This run uses the IHP SG13G2 PDK with a modified .lib file. The gates' delay, capacitance and power values were changed, so the results differ from those of the original IHP SG13G2. The other PDK files (.lef, .gds, wire RC) are unchanged.

`config.mk`:
```
export PLATFORM = ihp-sg13g2
export DESIGN_NAME = pattern_sequencer
export DESIGN_NICKNAME = d
export VERILOG_FILES = /design/src/rtl/pattern_sequencer.sv
export SDC_FILE = /design/constraint.sdc
export NUM_CORES = 1
export LEC_CHECK = 0
export CAP_MARGIN = 40
export CORE_MARGIN = 25
export CORE_UTILIZATION = 38
export CTS_CLUSTER_DIAMETER = 30
export DETAILED_ROUTE_END_ITERATION = 8
export DONT_BUFFER_PORTS = 1
export HOLD_SLACK_MARGIN = 0.08
export LIB_FILES = /design/modified/sg13g2_stdcell_typ_1p20V_25C.lib
export PLACE_DENSITY = 0.53
export SKIP_LAST_GASP = 1
export SLEW_MARGIN = 10
export SYNTH_ARGS = -nofsm -noshare
export SYNTH_HDL_FRONTEND = slang
export SYNTH_SLANG_ARGS = --single-unit
```
`constraint.sdc`:
```
create_clock -name clk -period 5.63 [get_ports clk]
set_input_delay 1.126 -clock clk [delete_from_list [all_inputs] [get_ports clk]]
set_output_delay 1.126 -clock clk [all_outputs]
set_load 0.05 [all_outputs]
```
`src/rtl/pattern_sequencer.sv`:
```
// pattern_sequencer: 16-step, 4-channel programmable note sequencer.
// Holds a writable pattern memory, steps through it at a fixed tempo and
// drives per-channel notes/gates plus a free-running note_clk.
//
// state | meaning
// IDLE  | not playing; gates forced low, notes hold last values
// PLAY  | stepping through pattern, one step every STEP_CYCLES clocks
module pattern_sequencer #(
    parameter int STEP_CYCLES  = 6000000,
    parameter int NOTE_CLK_DIV = 390625,
    parameter int NOTE_W       = 6
) (
    input  logic              clk,
    input  logic              rst_n,
    input  logic              start,
    input  logic              stop,
    input  logic              loop_en,
    input  logic [3:0]        pat_len,
    input  logic              wr_en,
    input  logic [3:0]        wr_step,
    input  logic [1:0]        wr_ch,
    input  logic [NOTE_W-1:0] wr_note,
    input  logic              wr_gate,
    output logic [NOTE_W-1:0] note_ch0,
    output logic [NOTE_W-1:0] note_ch1,
    output logic [NOTE_W-1:0] note_ch2,
    output logic [NOTE_W-1:0] note_ch3,
    output logic [3:0]        gate,
    output logic [3:0]        step_idx,
    output logic              step_tick,
    output logic              busy,
    output logic              done,
    output logic              note_clk
);

    localparam int SC_W = (STEP_CYCLES > 2) ? $clog2(STEP_CYCLES) : 1;
    localparam int NC_W = (NOTE_CLK_DIV > 2) ? $clog2(NOTE_CLK_DIV) : 1;
    localparam logic [SC_W-1:0] STEP_LAST = SC_W'(STEP_CYCLES - 1);
    localparam logic [NC_W-1:0] DIV_LAST  = NC_W'(NOTE_CLK_DIV - 1);

    typedef enum logic {IDLE, PLAY} state_t;

    state_t            state;
    logic [SC_W-1:0]   step_cnt;
    logic [NC_W-1:0]   div_cnt;
    logic [3:0]        len_r;
    logic [NOTE_W-1:0] note_r   [4];
    logic [NOTE_W-1:0] mem_note [16][4];
    logic              mem_gate [16][4];

    logic [3:0]        next_idx;
    logic [NOTE_W-1:0] ld_note  [4];
    logic [3:0]        ld_gate;

    assign note_ch0 = note_r[0];
    assign note_ch1 = note_r[1];
    assign note_ch2 = note_r[2];
    assign note_ch3 = note_r[3];

    // Step to be loaded on the next load event, read with write-through so a
    // same-cycle write to that entry reaches the outputs immediately.
    always_comb begin
        next_idx = 4'd0;
        if (!start && (step_idx < len_r))
            next_idx = step_idx + 4'd1;
        for (int c = 0; c < 4; c++) begin
            ld_note[c] = mem_note[next_idx][c];
            ld_gate[c] = mem_gate[next_idx][c];
            if (wr_en && (wr_step == next_idx) && (wr_ch == 2'(c))) begin
                ld_note[c] = wr_note;
                ld_gate[c] = wr_gate;
            end
        end
    end

    // Pattern memory: single-cycle write port, cleared by reset.
    always_ff @(posedge clk) begin
        if (!rst_n) begin
            for (int s = 0; s < 16; s++) begin
                for (int c = 0; c < 4; c++) begin
                    mem_note[s][c] <= '0;
                    mem_gate[s][c] <= 1'b0;
                end
            end
        end else if (wr_en) begin
            mem_note[wr_step][wr_ch] <= wr_note;
            mem_gate[wr_step][wr_ch] <= wr_gate;
        end
    end

    // Free-running note_clk divider, toggles on each counter wrap.
    always_ff @(posedge clk) begin
        if (!rst_n) begin
            div_cnt  <= '0;
            note_clk <= 1'b0;
        end else if (div_cnt == DIV_LAST) begin
            div_cnt  <= '0;
            note_clk <= ~note_clk;
        end else begin
            div_cnt <= div_cnt + 1'b1;
        end
    end

    // Playback FSM: stop > start > step boundary.
    always_ff @(posedge clk) begin
        if (!rst_n) begin
            state     <= IDLE;
            step_cnt  <= '0;
            len_r     <= 4'd0;
            step_idx  <= 4'd0;
            gate      <= 4'd0;
            step_tick <= 1'b0;
            busy      <= 1'b0;
            done      <= 1'b0;
            for (int c = 0; c < 4; c++) note_r[c] <= '0;
        end else begin
            step_tick <= 1'b0;
            done      <= 1'b0;
            if (stop) begin
                state    <= IDLE;
                busy     <= 1'b0;
                gate     <= 4'd0;
                step_cnt <= '0;
            end else if (start) begin
                state     <= PLAY;
                busy      <= 1'b1;
                len_r     <= pat_len;
                step_idx  <= 4'd0;
                step_cnt  <= '0;
                step_tick <= 1'b1;
                gate      <= ld_gate;
                for (int c = 0; c < 4; c++) note_r[c] <= ld_note[c];
            end else if (state == PLAY) begin
                if (step_cnt == STEP_LAST) begin
                    step_cnt <= '0;
                    if ((step_idx < len_r) || loop_en) begin
                        step_idx  <= next_idx;
                        step_tick <= 1'b1;
                        gate      <= ld_gate;
                        for (int c = 0; c < 4; c++) note_r[c] <= ld_note[c];
                    end else begin
                        state <= IDLE;
                        busy  <= 1'b0;
                        gate  <= 4'd0;
                        done  <= 1'b1;
                    end
                end else begin
                    step_cnt <= step_cnt + 1'b1;
                end
            end
        end
    end

endmodule

```
`ihp-sg13g2_excerpts/config.mk`:
```
# Excerpt of ihp-sg13g2/config.mk
# A value set with ?= is a default, which the design's own settings replace.
export DONT_USE_CELLS += \
sg13g2_lgcp_1 \
sg13g2_sighold \
sg13g2_slgcp_1 \
sg13g2_dfrbp_2
export IO_PLACER_V ?= Metal2
export IO_PLACER_H ?= Metal3
export CORE_MARGIN ?= 17.5
export PLACE_DENSITY ?= 0.65
export MIN_ROUTING_LAYER    ?= Metal2
export MAX_ROUTING_LAYER    ?= Metal5
```
`ihp-sg13g2_excerpts/tech.lef`:
```
# Excerpt of ihp-sg13g2/lef/sg13g2_tech.lef
LAYER Metal2
  TYPE ROUTING ;
  DIRECTION VERTICAL ;
  PITCH 0.48 ;
  WIDTH 0.20 ;
END Metal2
LAYER Metal3
  TYPE ROUTING ;
  DIRECTION HORIZONTAL ;
  PITCH 0.42 ;
  WIDTH 0.20 ;
END Metal3
LAYER Metal4
  TYPE ROUTING ;
  DIRECTION VERTICAL ;
  PITCH 0.48 ;
  WIDTH 0.20 ;
END Metal4
LAYER Metal5
  TYPE ROUTING ;
  DIRECTION HORIZONTAL ;
  PITCH 0.42 ;
  WIDTH 0.20 ;
END Metal5
# Excerpt of ihp-sg13g2/lef/sg13g2_stdcell.lef
SITE CoreSite
  CLASS CORE ;
  SIZE 0.48 BY 3.78 ;
END CoreSite
```
`ihp-sg13g2_excerpts/setRC.tcl`:
```
# Excerpt of ihp-sg13g2/setRC.tcl
# kohm/um and pF/um, for estimates until the routed wires are extracted.
set_layer_rc -layer Metal2 -resistance 2.53519E-03 -capacitance 1.69121E-04
set_layer_rc -layer Metal3 -resistance 1.54329E-03 -capacitance 1.82832E-04
set_layer_rc -layer Metal4 -resistance 6.31424E-04 -capacitance 1.66454E-04
set_layer_rc -layer Metal5 -resistance 6.84051E-04 -capacitance 8.57431E-05
set_wire_rc -signal -resistance 2.07259E-03 -capacitance 1.73072E-04
set_wire_rc -clock -resistance 2.48603E-03 -capacitance 1.44812E-04
```
`ihp-sg13g2_excerpts/modified/cells.lib`:
```
/* modified .lib: these are not the original PDK's values */
/* Excerpt of the modified library that the flow read. Cells: for some kinds of gate, the type with
   the most total area after synthesis. It also covers part of the worst setup path after layout.
   Some of that path's arcs have their delay table, with only the index points near the path's slews
   and loads. Where several tables fit an arc's edges, the slowest sets its delay; tables that set
   no delay on this path are left out. Further tables are examples, with their first few index
   points only. Other cells, attributes and tables are omitted. */
/* /design/modified/sg13g2_stdcell_typ_1p20V_25C.lib (modified) */
library (sg13g2_stdcell_typ_1p20V_25C) {
  delay_model : table_lookup;
  capacitive_load_unit (1,pf);
  leakage_power_unit : "1pW";
  time_unit : "1ns";
  voltage_unit : "1V";
  nom_voltage : 1.2;
  power_lut_template (POWER_7x7ds1) {
    variable_1 : input_transition_time;
    variable_2 : total_output_net_capacitance;
  }
  lu_table_template (TIMING_DELAY_7x7ds1) {
    variable_1 : input_net_transition;
    variable_2 : total_output_net_capacitance;
  }
  power_lut_template (passive_POWER_7x1ds1) {
    variable_1 : input_transition_time;
  }
  cell (sg13g2_a221oi_1) {
    area : 14.5152;
    cell_leakage_power : 235.205;
    pin (Y) {
      direction : "output";
      function : "!((A1*A2)+(B1*B2)+C1)";
      timing () {
        related_pin : "B2";
        timing_sense : negative_unate;
        timing_type : combinational;
        when : "(A1 * !A2 * B1 * !C1)";
        cell_fall (TIMING_DELAY_7x7ds1) {
          index_1 ("0.0186, 0.0966, 0.174");
          index_2 ("0.001, 0.0234, 0.039");
          values ( \
            "0.0833108, 0.24141, 0.348948", \
            "0.133611, 0.30414, 0.412518", \
            "0.16771, 0.358592, 0.471035" \
          );
        }
      }
    }
    pin (A1) {
      direction : "input";
      capacitance : 0.00219525;
    }
    pin (A2) {
      direction : "input";
      capacitance : 0.00222183;
    }
    pin (B1) {
      direction : "input";
      capacitance : 0.00216415;
    }
    pin (B2) {
      direction : "input";
      capacitance : 0.00223524;
    }
    pin (C1) {
      direction : "input";
      capacitance : 0.00211337;
    }
  }
  cell (sg13g2_and2_1) {
    area : 9.072;
    cell_leakage_power : 133.482;
    pin (X) {
      direction : "output";
      function : "(A*B)";
    }
    pin (A) {
      direction : "input";
      capacitance : 0.00259341;
    }
    pin (B) {
      direction : "input";
      capacitance : 0.00258684;
    }
  }
  cell (sg13g2_and3_1) {
    area : 12.7008;
    pin (X) {
      direction : "output";
      function : "(A*B*C)";
      timing () {
        related_pin : "A";
        timing_sense : positive_unate;
        timing_type : combinational;
        cell_fall (TIMING_DELAY_7x7ds1) {
          index_1 ("0.0186, 0.0966, 0.174");
          index_2 ("0.001, 0.0234, 0.039");
          values ( \
            "0.0923066, 0.179561, 0.233109", \
            "0.145421, 0.234927, 0.288635", \
            "0.179472, 0.271525, 0.325429" \
          );
        }
      }
    }
    pin (A) {
      direction : "input";
      capacitance : 0.00258643;
    }
    pin (B) {
      direction : "input";
      capacitance : 0.0025647;
    }
    pin (C) {
      direction : "input";
      capacitance : 0.00257293;
    }
  }
  cell (sg13g2_buf_1) {
    area : 7.2576;
    cell_leakage_power : 124.658;
    pin (X) {
      direction : "output";
      function : "A";
      timing () {
        related_pin : "A";
        timing_sense : positive_unate;
        timing_type : combinational;
        cell_fall (TIMING_DELAY_7x7ds1) {
          index_1 ("0.0186, 0.0966, 0.174");
          index_2 ("0.0648, 0.108");
          values ( \
            "0.232195, 0.343529", \
            "0.272049, 0.383397", \
            "0.297093, 0.408397" \
          );
        }
      }
    }
    pin (A) {
      direction : "input";
      capacitance : 0.00217285;
    }
  }
  cell (sg13g2_dfrbpq_1) {
    area : 48.9888;
    cell_leakage_power : 857.667;
    pin (Q) {
      direction : "output";
      function : "IQ";
      timing () {
        related_pin : "CLK";
        timing_sense : non_unate;
        timing_type : rising_edge;
        cell_fall (TIMING_DELAY_7x7ds1) {
          index_1 ("0.0186, 0.0966, 0.174");
          index_2 ("0.001, 0.0234");
          values ( \
            "0.236056, 0.319951", \
            "0.293598, 0.377685", \
            "0.332281, 0.416324" \
          );
        }
      }
    }
    pin (CLK) {
      direction : "input";
      capacitance : 0.00193878;
      internal_power () {
        rise_power (passive_POWER_7x1ds1) {
          index_1 ("0.0186, 0.0966");
          values ( \
            "0.0152446, 0.0147115" \
          );
        }
      }
    }
    pin (D) {
      direction : "input";
      capacitance : 0.000993734;
    }
    pin (RESET_B) {
      direction : "input";
      capacitance : 0.00356066;
    }
    ff (IQ,IQN) {
      clear : "RESET_B'";
      clocked_on : "CLK";
      next_state : "D";
    }
  }
  cell (sg13g2_inv_1) {
    area : 5.4432;
    cell_leakage_power : 94.5048;
    pin (Y) {
      direction : "output";
      function : "!(A)";
      timing () {
        related_pin : "A";
        timing_sense : negative_unate;
        timing_type : combinational;
        cell_rise (TIMING_DELAY_7x7ds1) {
          index_1 ("0.0186, 0.0966, 0.174");
          index_2 ("0.001, 0.0234, 0.039");
          values ( \
            "0.0259115, 0.10697, 0.161453", \
            "0.0501901, 0.160498, 0.217151", \
            "0.0623187, 0.202898, 0.266159" \
          );
        }
      }
    }
    pin (A) {
      direction : "input";
      capacitance : 0.0025807;
    }
  }
  cell (sg13g2_mux2_1) {
    area : 18.144;
    cell_leakage_power : 234.022;
    pin (X) {
      direction : "output";
      function : "(!S*A0)+(S*A1)";
      timing () {
        related_pin : "A0";
        timing_sense : positive_unate;
        timing_type : combinational;
        cell_rise (TIMING_DELAY_7x7ds1) {
          index_1 ("0.0186, 0.0966");
          index_2 ("0.001, 0.0234");
          values ( \
            "0.119754, 0.2268", \
            "0.173586, 0.281136" \
          );
        }
      }
    }
    pin (A0) {
      direction : "input";
      capacitance : 0.00244688;
    }
    pin (A1) {
      direction : "input";
      capacitance : 0.00253846;
    }
    pin (S) {
      direction : "input";
      capacitance : 0.00444427;
    }
  }
  cell (sg13g2_nand2_1) {
    area : 7.2576;
    cell_leakage_power : 114.556;
    pin (Y) {
      direction : "output";
      function : "!(A*B)";
      internal_power () {
        related_pin : "B";
        rise_power (POWER_7x7ds1) {
          index_1 ("0.0186, 0.0966");
          index_2 ("0.001, 0.0234");
          values ( \
            "0.00299231, 0.00321864", \
            "0.0027583, 0.00300982" \
          );
        }
      }
    }
    pin (A) {
      direction : "input";
      capacitance : 0.00210673;
    }
    pin (B) {
      direction : "input";
      capacitance : 0.00217403;
    }
  }
  cell (sg13g2_nand2b_1) {
    area : 9.072;
    pin (Y) {
      direction : "output";
      function : "!(!A_N*B)";
      timing () {
        related_pin : "A_N";
        timing_sense : positive_unate;
        timing_type : combinational;
        cell_fall (TIMING_DELAY_7x7ds1) {
          index_1 ("0.3294, 0.6408");
          index_2 ("0.001, 0.0234");
          values ( \
            "0.263904, 0.445241", \
            "0.332066, 0.519071" \
          );
        }
      }
    }
    pin (A_N) {
      direction : "input";
      capacitance : 0.00163679;
    }
    pin (B) {
      direction : "input";
      capacitance : 0.00220852;
    }
  }
  cell (sg13g2_nor2_1) {
    area : 7.2576;
    cell_leakage_power : 125.214;
    pin (Y) {
      direction : "output";
      function : "!(A+B)";
    }
    pin (A) {
      direction : "input";
      capacitance : 0.0022197;
    }
    pin (B) {
      direction : "input";
      capacitance : 0.00213091;
    }
  }
  cell (sg13g2_nor2b_1) {
    area : 9.072;
    pin (Y) {
      direction : "output";
      function : "!(A+!B_N)";
      timing () {
        related_pin : "B_N";
        timing_sense : positive_unate;
        timing_type : combinational;
        cell_rise (TIMING_DELAY_7x7ds1) {
          index_1 ("0.6408, 1.263, 2.5074");
          index_2 ("0.039, 0.0648, 0.108");
          values ( \
            "0.837668, 1.13097, 1.62089", \
            "0.963689, 1.25695, 1.74803", \
            "1.14058, 1.43488, 1.925" \
          );
        }
      }
    }
    pin (A) {
      direction : "input";
      capacitance : 0.00213414;
    }
    pin (B_N) {
      direction : "input";
      capacitance : 0.00165413;
    }
  }
  cell (sg13g2_o21ai_1) {
    area : 9.072;
    cell_leakage_power : 186.161;
    pin (Y) {
      direction : "output";
      function : "!((A1+A2)*B1)";
      timing () {
        related_pin : "B1";
        timing_sense : negative_unate;
        timing_type : combinational;
        when : "(!A1 * A2)";
        cell_rise (TIMING_DELAY_7x7ds1) {
          index_1 ("0.0186, 0.0966, 0.174");
          index_2 ("0.001, 0.0234");
          values ( \
            "0.0401033, 0.15891", \
            "0.0764878, 0.225302", \
            "0.0956438, 0.280678" \
          );
        }
      }
      internal_power () {
        related_pin : "B1";
        rise_power (POWER_7x7ds1) {
          index_1 ("0.0186, 0.0966, 0.174");
          index_2 ("0.001, 0.0234");
          values ( \
            "0.00155353, 0.00202463", \
            "0.00141284, 0.00180812", \
            "0.00154886, 0.00167542" \
          );
        }
      }
    }
    pin (A1) {
      direction : "input";
      capacitance : 0.00229265;
    }
    pin (A2) {
      direction : "input";
      capacitance : 0.00227161;
    }
    pin (B1) {
      direction : "input";
      capacitance : 0.00218255;
    }
  }
  cell (sg13g2_or2_1) {
    area : 9.072;
    cell_leakage_power : 124.087;
    pin (X) {
      direction : "output";
      function : "(A+B)";
      timing () {
        related_pin : "A";
        timing_sense : positive_unate;
        timing_type : combinational;
        cell_rise (TIMING_DELAY_7x7ds1) {
          index_1 ("0.0186, 0.0966, 0.174");
          index_2 ("0.001, 0.0234");
          values ( \
            "0.0879321, 0.190852", \
            "0.145907, 0.249644", \
            "0.183295, 0.288388" \
          );
        }
      }
    }
    pin (A) {
      direction : "input";
      capacitance : 0.00175281;
    }
    pin (B) {
      direction : "input";
      capacitance : 0.00163096;
    }
  }
  cell (sg13g2_tiehi) {
    area : 7.2576;
    cell_leakage_power : 46.4529;
    pin (L_HI) {
      direction : "output";
      function : "1";
    }
  }
  cell (sg13g2_xor2_1) {
    area : 14.5152;
    cell_leakage_power : 216.236;
    pin (X) {
      direction : "output";
      function : "(A^B)";
      timing () {
        related_pin : "A";
        timing_sense : non_unate;
        timing_type : combinational;
        cell_rise (TIMING_DELAY_7x7ds1) {
          index_1 ("0.0186, 0.0966, 0.174");
          index_2 ("0.001, 0.0234");
          values ( \
            "0.0710587, 0.230707", \
            "0.105681, 0.270758", \
            "0.126868, 0.304472" \
          );
        }
      }
    }
    pin (A) {
      direction : "input";
      capacitance : 0.0042515;
    }
    pin (B) {
      direction : "input";
      capacitance : 0.00380035;
    }
  }
}
```
Results with the modified .lib:
Word level (Yosys, flattened, before mapping) --
Memory sizes are Yosys's and may differ from the RTL's. Cells that the tools add are included.
Word-level totals: bits in writable memories 472, memories 3, register bits 59, output and inout port bits 36
Memories:
- mem_note | words 16, bits a word 24, read ports 1, clocked after memory_dff 0, write ports 16, line 48 | logic [NOTE_W-1:0] mem_note [16][4];
- mem_gate | words 16, bits a word 4, read ports 1, clocked after memory_dff 0, write ports 16, line 49 | logic mem_gate [16][4];
- note_r | words 4, bits a word 6, read ports 4, clocked after memory_dff 0, write ports 4, line 47 | logic [NOTE_W-1:0] note_r [4];
Cells by class: bitwise operators 14, add/subtract/negate cells 3, muxes and demuxes 61, eq/ne operators 7, reduce and logical (&&, ||, !) cells 23, order comparisons 3
Operator list (number):
- $mux 6 | 13
- $mux 24 | 3
- $mux 4 | 14
- $mux 1 | 28
- $reduce_or 24->1 | 1
- $add 23x1->23 const B | 1
- $eq 23x23->1 const B | 1
- $mux 23 | 1
- $add 19x1->19 const B | 1
- $eq 19x19->1 const B | 1
- $demux 6 s2 | 1
- $or 1x1->1 | 8
- $logic_and 1x1->1 | 7
- $reduce_bool 2->1 | 3
- $not 1->1 | 5
- $reduce_or 5->1 | 1
- $add 4x1->4 const B | 1
- $eq 2x2->1 const B | 2
- $eq 4x4->1 | 1
- $lt 4x4->1 | 1
- $reduce_and 2->1 | 2
- $reduce_and 4->1 | 1
- $reduce_or 2->1 | 2
- $reduce_or 4->1 | 1
- other kinds (11) | 11

Depth between registers and ports, before layout --
depth in word-level cells 11, gate-level depth with buffers 14, gate-level depth less buffers 8

Worst setup path after synthesis --
Ideal clock, no wire load.
kind in2reg, from in start, to mem note_r[0][0], buffers on the path 4, slack 2.447 ns, required time 5.423 ns, library setup time 0.207 ns, arrival time 2.977 ns, stages 11, cell sequence or3_1 -> buf_1 -> a221oi_1 -> buf_2 -> buf_4 -> buf_2 -> mux2_1 -> nand2_1 -> o21ai_1 -> a221oi_1 -> o21ai_1
RTL lines:
- from (decl) | line 15 | input logic start,
- to (decl) | line 47

Use of the excerpt's cells after synthesis --
Cells by type:
- dfrbpq_1 | number 531, area 26013.1 um^2
- nand2_1 | number 901, area 6539.1 um^2
- o21ai_1 | number 598, area 5425.1 um^2
- buf_1 | number 315, area 2286.1 um^2
- mux2_1 | number 120, area 2177.3 um^2
- nor2_1 | number 222, area 1611.2 um^2
- a221oi_1 | number 44, area 638.7 um^2
- nand2b_1 | number 43, area 390.1 um^2
- xor2_1 | number 24, area 348.4 um^2
- and2_1 | number 24, area 217.7 um^2
- or2_1 | number 23, area 208.7 um^2
- inv_1 | number 37, area 201.4 um^2
- nor2b_1 | number 18, area 163.3 um^2
- and3_1 | number 2, area 25.4 um^2
- tiehi | number 1, area 7.3 um^2
- other types (21) | number 338, area 3692.5 um^2
- all cells | number 3241, area 49945.1 um^2

Worst setup path after layout, arc by arc --
With extracted wires. A load is pins plus wire; the timer also models wire resistance, so a delay can differ from the table's value at that load.
Launch: kind reg2reg, clock arrival at the launching flip-flop 0.4713 ns
Arcs:
- dfrbpq_1 | arc CLK->Q, edge in and out rise->fall, input wire delay 0.0000 ns, input transition 0.0216 ns, fanout 4, load 0.0138 pF, cell delay 0.2859 ns, output arrival 0.7572 ns
- buf_1 | arc A->X, edge in and out fall->fall, input wire delay 0.0001 ns, input transition 0.0771 ns, fanout 6, load 0.0974 pF, cell delay 0.3436 ns, output arrival 1.1009 ns
- nand2b_1 | arc A_N->Y, edge in and out fall->fall, input wire delay 0.0004 ns, input transition 0.3518 ns, fanout 2, load 0.0076 pF, cell delay 0.3226 ns, output arrival 1.4239 ns
- and3_1 | arc A->X, edge in and out fall->fall, input wire delay 0.0000 ns, input transition 0.1190 ns, fanout 6, load 0.0239 pF, cell delay 0.2470 ns, output arrival 1.6709 ns
- a221oi_1 | arc A1->Y, edge in and out fall->rise, input wire delay 0.0005 ns, input transition 0.1261 ns, fanout 7, load 0.0439 pF, cell delay 0.8804 ns, output arrival 2.5518 ns
- nor2b_1 | arc B_N->Y, edge in and out rise->rise, input wire delay 0.0007 ns, input transition 0.9904 ns, fanout 8, load 0.0707 pF, cell delay 1.2677 ns, output arrival 3.8202 ns
- buf_1 | arc A->X, edge in and out rise->rise, input wire delay 0.0022 ns, input transition 1.1702 ns, fanout 7, load 0.0326 pF, cell delay 0.3834 ns, output arrival 4.2058 ns
- buf_1 | arc A->X, edge in and out rise->rise, input wire delay 0.0004 ns, input transition 0.1717 ns, fanout 7, load 0.0392 pF, cell delay 0.2479 ns, output arrival 4.4541 ns
- nand2_1 | arc A->Y, edge in and out rise->fall, input wire delay 0.0001 ns, input transition 0.1918 ns, fanout 1, load 0.0028 pF, cell delay 0.1458 ns, output arrival 4.6000 ns
- o21ai_1 | arc B1->Y, edge in and out fall->rise, input wire delay 0.0000 ns, input transition 0.1078 ns, fanout 1, load 0.0065 pF, cell delay 0.1172 ns, output arrival 4.7171 ns
- a221oi_1 | arc B2->Y, edge in and out rise->fall, input wire delay 0.0001 ns, input transition 0.1614 ns, fanout 1, load 0.0038 pF, cell delay 0.1856 ns, output arrival 4.9028 ns
- o21ai_1 | arc A1->Y, edge in and out fall->rise, input wire delay 0.0000 ns, input transition 0.1961 ns, fanout 1, load 0.0012 pF, cell delay 0.1820 ns, output arrival 5.0848 ns
At the end point: arrival time 5.0848 ns, required time 5.8883 ns, slack 0.8034 ns

Results with the modified .lib:
==> flow_metrics.py <==
metrics = {
    "grt": {
        "grt_pass1_vias": 23350,
        "grt_remaining_overflow": 0,
        "grt_usage": 0.08936,
        "grt_pass1_wl_um": 174600,
        "antenna_found_initial": 0,
        "grt_max_degree": 461,
    },
    "worst_setup_path": {
        "rrSetupSlack_ns": 0.80,
        "max_stage_delay_ns": 1.27,
        "crit_slowest_cell": "nor2b_1",
        "arrival_ns": 5.08,
        "cp_cell_sequence": "buf_1 -> nand2b_1 -> and3_1 -> a221oi_1 -> nor2b_1 -> buf_1 -> buf_1 -> nand2_1 -> o21ai_1 -> a221oi_1 -> o21ai_1",
        "cp-startpoint": "step_idx[3]$_SDFFE_PN0P_",
        "required_ns": 5.89,
        "cp-endpoint": "note_r[2][1]$_DFFE_PP_",
        "r2r_cells": 11,
        "worstReg2RegStart": "step_idx[3]$_SDFFE_PN0P_",
        "crit_path_frequent_cell": "buf_1",
        "end_kind": "register",
        "path_class": "register to register",
        "r2r_end": "note_r[2][1]$_DFFE_PP_",
        "worstSetupStartpointType": "register",
        "path_max_fanout": 8,
    },
    "run_status": {
        "violations": "fanout limit",
        "status": "finished, violations left",
    },
    "cts": {
        "cts.sinks": 531,
        "cts.clk_slew.worst_paths_ns": 0.02,
        "cts_buffers": 235,
        "clk_latency_ns": 0.49,
        "cts_tree": "built",
        "htreeDepth": 5,
        "holdBufCountCts": 0,
        "root_buffer": "buf_16",
        "cts_setup_buffers": 0,
        "postCtsResizedCells": 0,
        "clockBufferDepth": 4,
    },
    "sta": {
        "drv_fanout": 1,
        "worst_slack_ns": 0.8034,
        "setup_viol": 0,
        "max_freq_ghz": 0.2072,
        "max-slew-margin-rel": 0.4861,
        "worstMarginPinSlew_ns": 1.289,
        "min_period_over_period": 0.8573,
        "hold_viol": 0,
        "slew_violations": 0,
        "hold_ws_ns": 0.4642,
        "clock_skew_ns": 0.02579,
        "tns_ns": 0,
        "rsz0062_at_grt": "no",
        "timing.final.crit_period_ns": 4.827,
    },
    "power": {
        "leakage_nw": 4100,
        "peakVddDrop_mv": 13.45,
        "p_per_area_nw_per_um2": 267.4,
    },
    "route": {
        "post-route-drc-count": 0,
        "ant_nets": 0,
        "via_count": 22980,
        "drt-initial-drc-count": 1107,
        "wirelength_um": 118800,
        "avgRoutedWirePerCell_um": 29.70,
        "viasPerCell": 5.746,
        "first_pass_iters": 5,
    },
    "worst_hold_path": {
        "holdCritPathClass": "register to register",
        "hp-start": "mem_note[8][4]$_SDFFCE_PN0P_",
    },
    "logic_synthesis": {
        "ys_types": 36,
        "netlist_area_um2": 49950,
        "synthTopCellsByArea": "dfrbpq_1 52%, nand2_1 13%, o21ai_1 11%",
        "synth_ff_type": "dfrbpq_1",
        "ys_seq_elements": 531,
        "synth_warnings": 1,
        "yosysTopAreaCellShare": 0.5208,
        "avgSynthCellArea_um2": 15.41,
        "yosys.area.top_type": "dfrbpq_1",
        "synthCells": 3241,
        "yosysMostFrequentCell": "nand2_1",
        "yosysSeqAreaShare": 0.5208,
        "synthTopCellsByCount": "901 x nand2_1, 598 x o21ai_1, 531 x dfrbpq_1, 315 x buf_1, 222 x nor2_1",
    },
    "placed_design": {
        "dp_hpwl_um": 80260,
        "place_area_um2": 52440,
        "port_buffers": 0,
        "post-place-ws_ns": 0.6382,
        "place_congestion": 0.5040,
    },
    "die": {
        "die_h_um": 412.5,
        "dieArea_um2": 170200,
        "coreArea_um2": 130000,
        "rows": 95,
        "start_util": 0.3843,
        "io_pins": 59,
        "taps": 0,
        "die_w_um": 412.5,
    },
    "layout": {
        "nNetsFinal": 3885,
        "n_antenna_cell": 0,
        "fin_area_um2": 64740,
        "final_util": 0.4981,
        "final_layout_size_suffix_gt1_frac": 0.08150,
        "area_growth_syn_to_layout_pct": 29.62,
    },
    "run": {
        "maxCapViolations": 0,
    },
}
-- kinds of logic (layout without fill, tap and decap cells) --
logic type             Yosys count  after routing  share of synthesized area
flip-flops                     531            531                     0.5208
AO/OA/AOI/OAI                  717            717                     0.1370
AND/OR/NAND/NOR               1413           1413                     0.2185
other                            1            531                  0.0001453
buffers and inverters          409            638                    0.06397
XOR/XNOR                        47             47                    0.01366
multiplexers                   123            123                    0.04588
-- worst max-delay path: cells and delay by family, from the launching register on --
kind | cells | cell delay, ns
flops | 1 | 0.29
compound gates | 4 | 1.37
simple gates | 4 | 1.99
buf+inv | 3 | 0.97
-- routing by layer --
layer | vias up | wire [µm] | global-route usage
Metal5 | - | 461 | 0.0007146
Metal4 | 25 | 3144 | 0.001345
Metal3 | 396 | 57270 | 0.1600
Metal2 | 10560 | 57920 | 0.1983
Metal1 | 12000 | - | -
-- registers in the layout, indices dropped and copies added, names as in the netlist --
signal,count
busy,1
div_cnt,19
done,1
gate,4
len_r,4
mem_gate,64
mem_note,384
note_clk,1
note_r,24
state,1
step_cnt,23
step_idx,4
step_tick,1
-- layout by cell type, fill, tap and decap left out, types with 6 or more instances in the layout --
cell type and n:
buf_4 54, buf_1 284, buf_16 241, a21oi_1 26, mux2_1 120, o21ai_1 598, nand4_1 8, and2_1 24
nand2_1 901, nor3_1 53, a221oi_1 44, dfrbpq_1 531, tiehi 531, nor4_1 6, inv_1 37, nor2_1 222
xor2_1 24, nand2b_1 43, nand3_1 93, or2_1 23, inv_2 20, xnor2_1 23, a22oi_1 44, nor2b_1 18
-- power breakdown --
group          total, mW  switching (mW)  internal (mW)
Combinational      0.171           0.114         0.0564
Clock               10.0            1.89           8.13
Sequential          7.12          0.0223           7.10
-- worst min path at each step --
stage,end,slack [ns],cells after the start
after global routing,mem_note[0][15]$_SDFFCE_PN0P_,0.50,2
after CTS,mem_note[1][4]$_SDFFCE_PN0P_,0.47,2
after global placement,mem_note[1][4]$_SDFFCE_PN0P_,0.45,2
after detailed placement,mem_note[1][4]$_SDFFCE_PN0P_,0.46,2
after floorplan,mem_note[2][4]$_SDFFCE_PN0P_,0.42,2
final,mem_note[8][4]$_SDFFCE_PN0P_,0.46,2
-- area by class of cell --
type | instances | area (µm²)
Fill cell | 7366 | 65230
Sequential cell | 531 | 26010
Multi-Input combinational cell | 2300 | 20730
Clock buffer | 355 | 12150
Tie cell | 531 | 3854
Timing Repair Buffer | 226 | 1644
Inverter | 37 | 201.4
Clock inverter | 20 | 145.2
-- metrics by stage --
step | total power, mW | std cells
final | 17.31 | 4000
after global routing | 17.60 | 4000
after CTS | 17.35 | 4000
after detailed placement | 7.337 | 3625
after global placement | 7.338 | 3625
after floorplan | 7.327 | 3771
(Power assumes the default switching activity.)
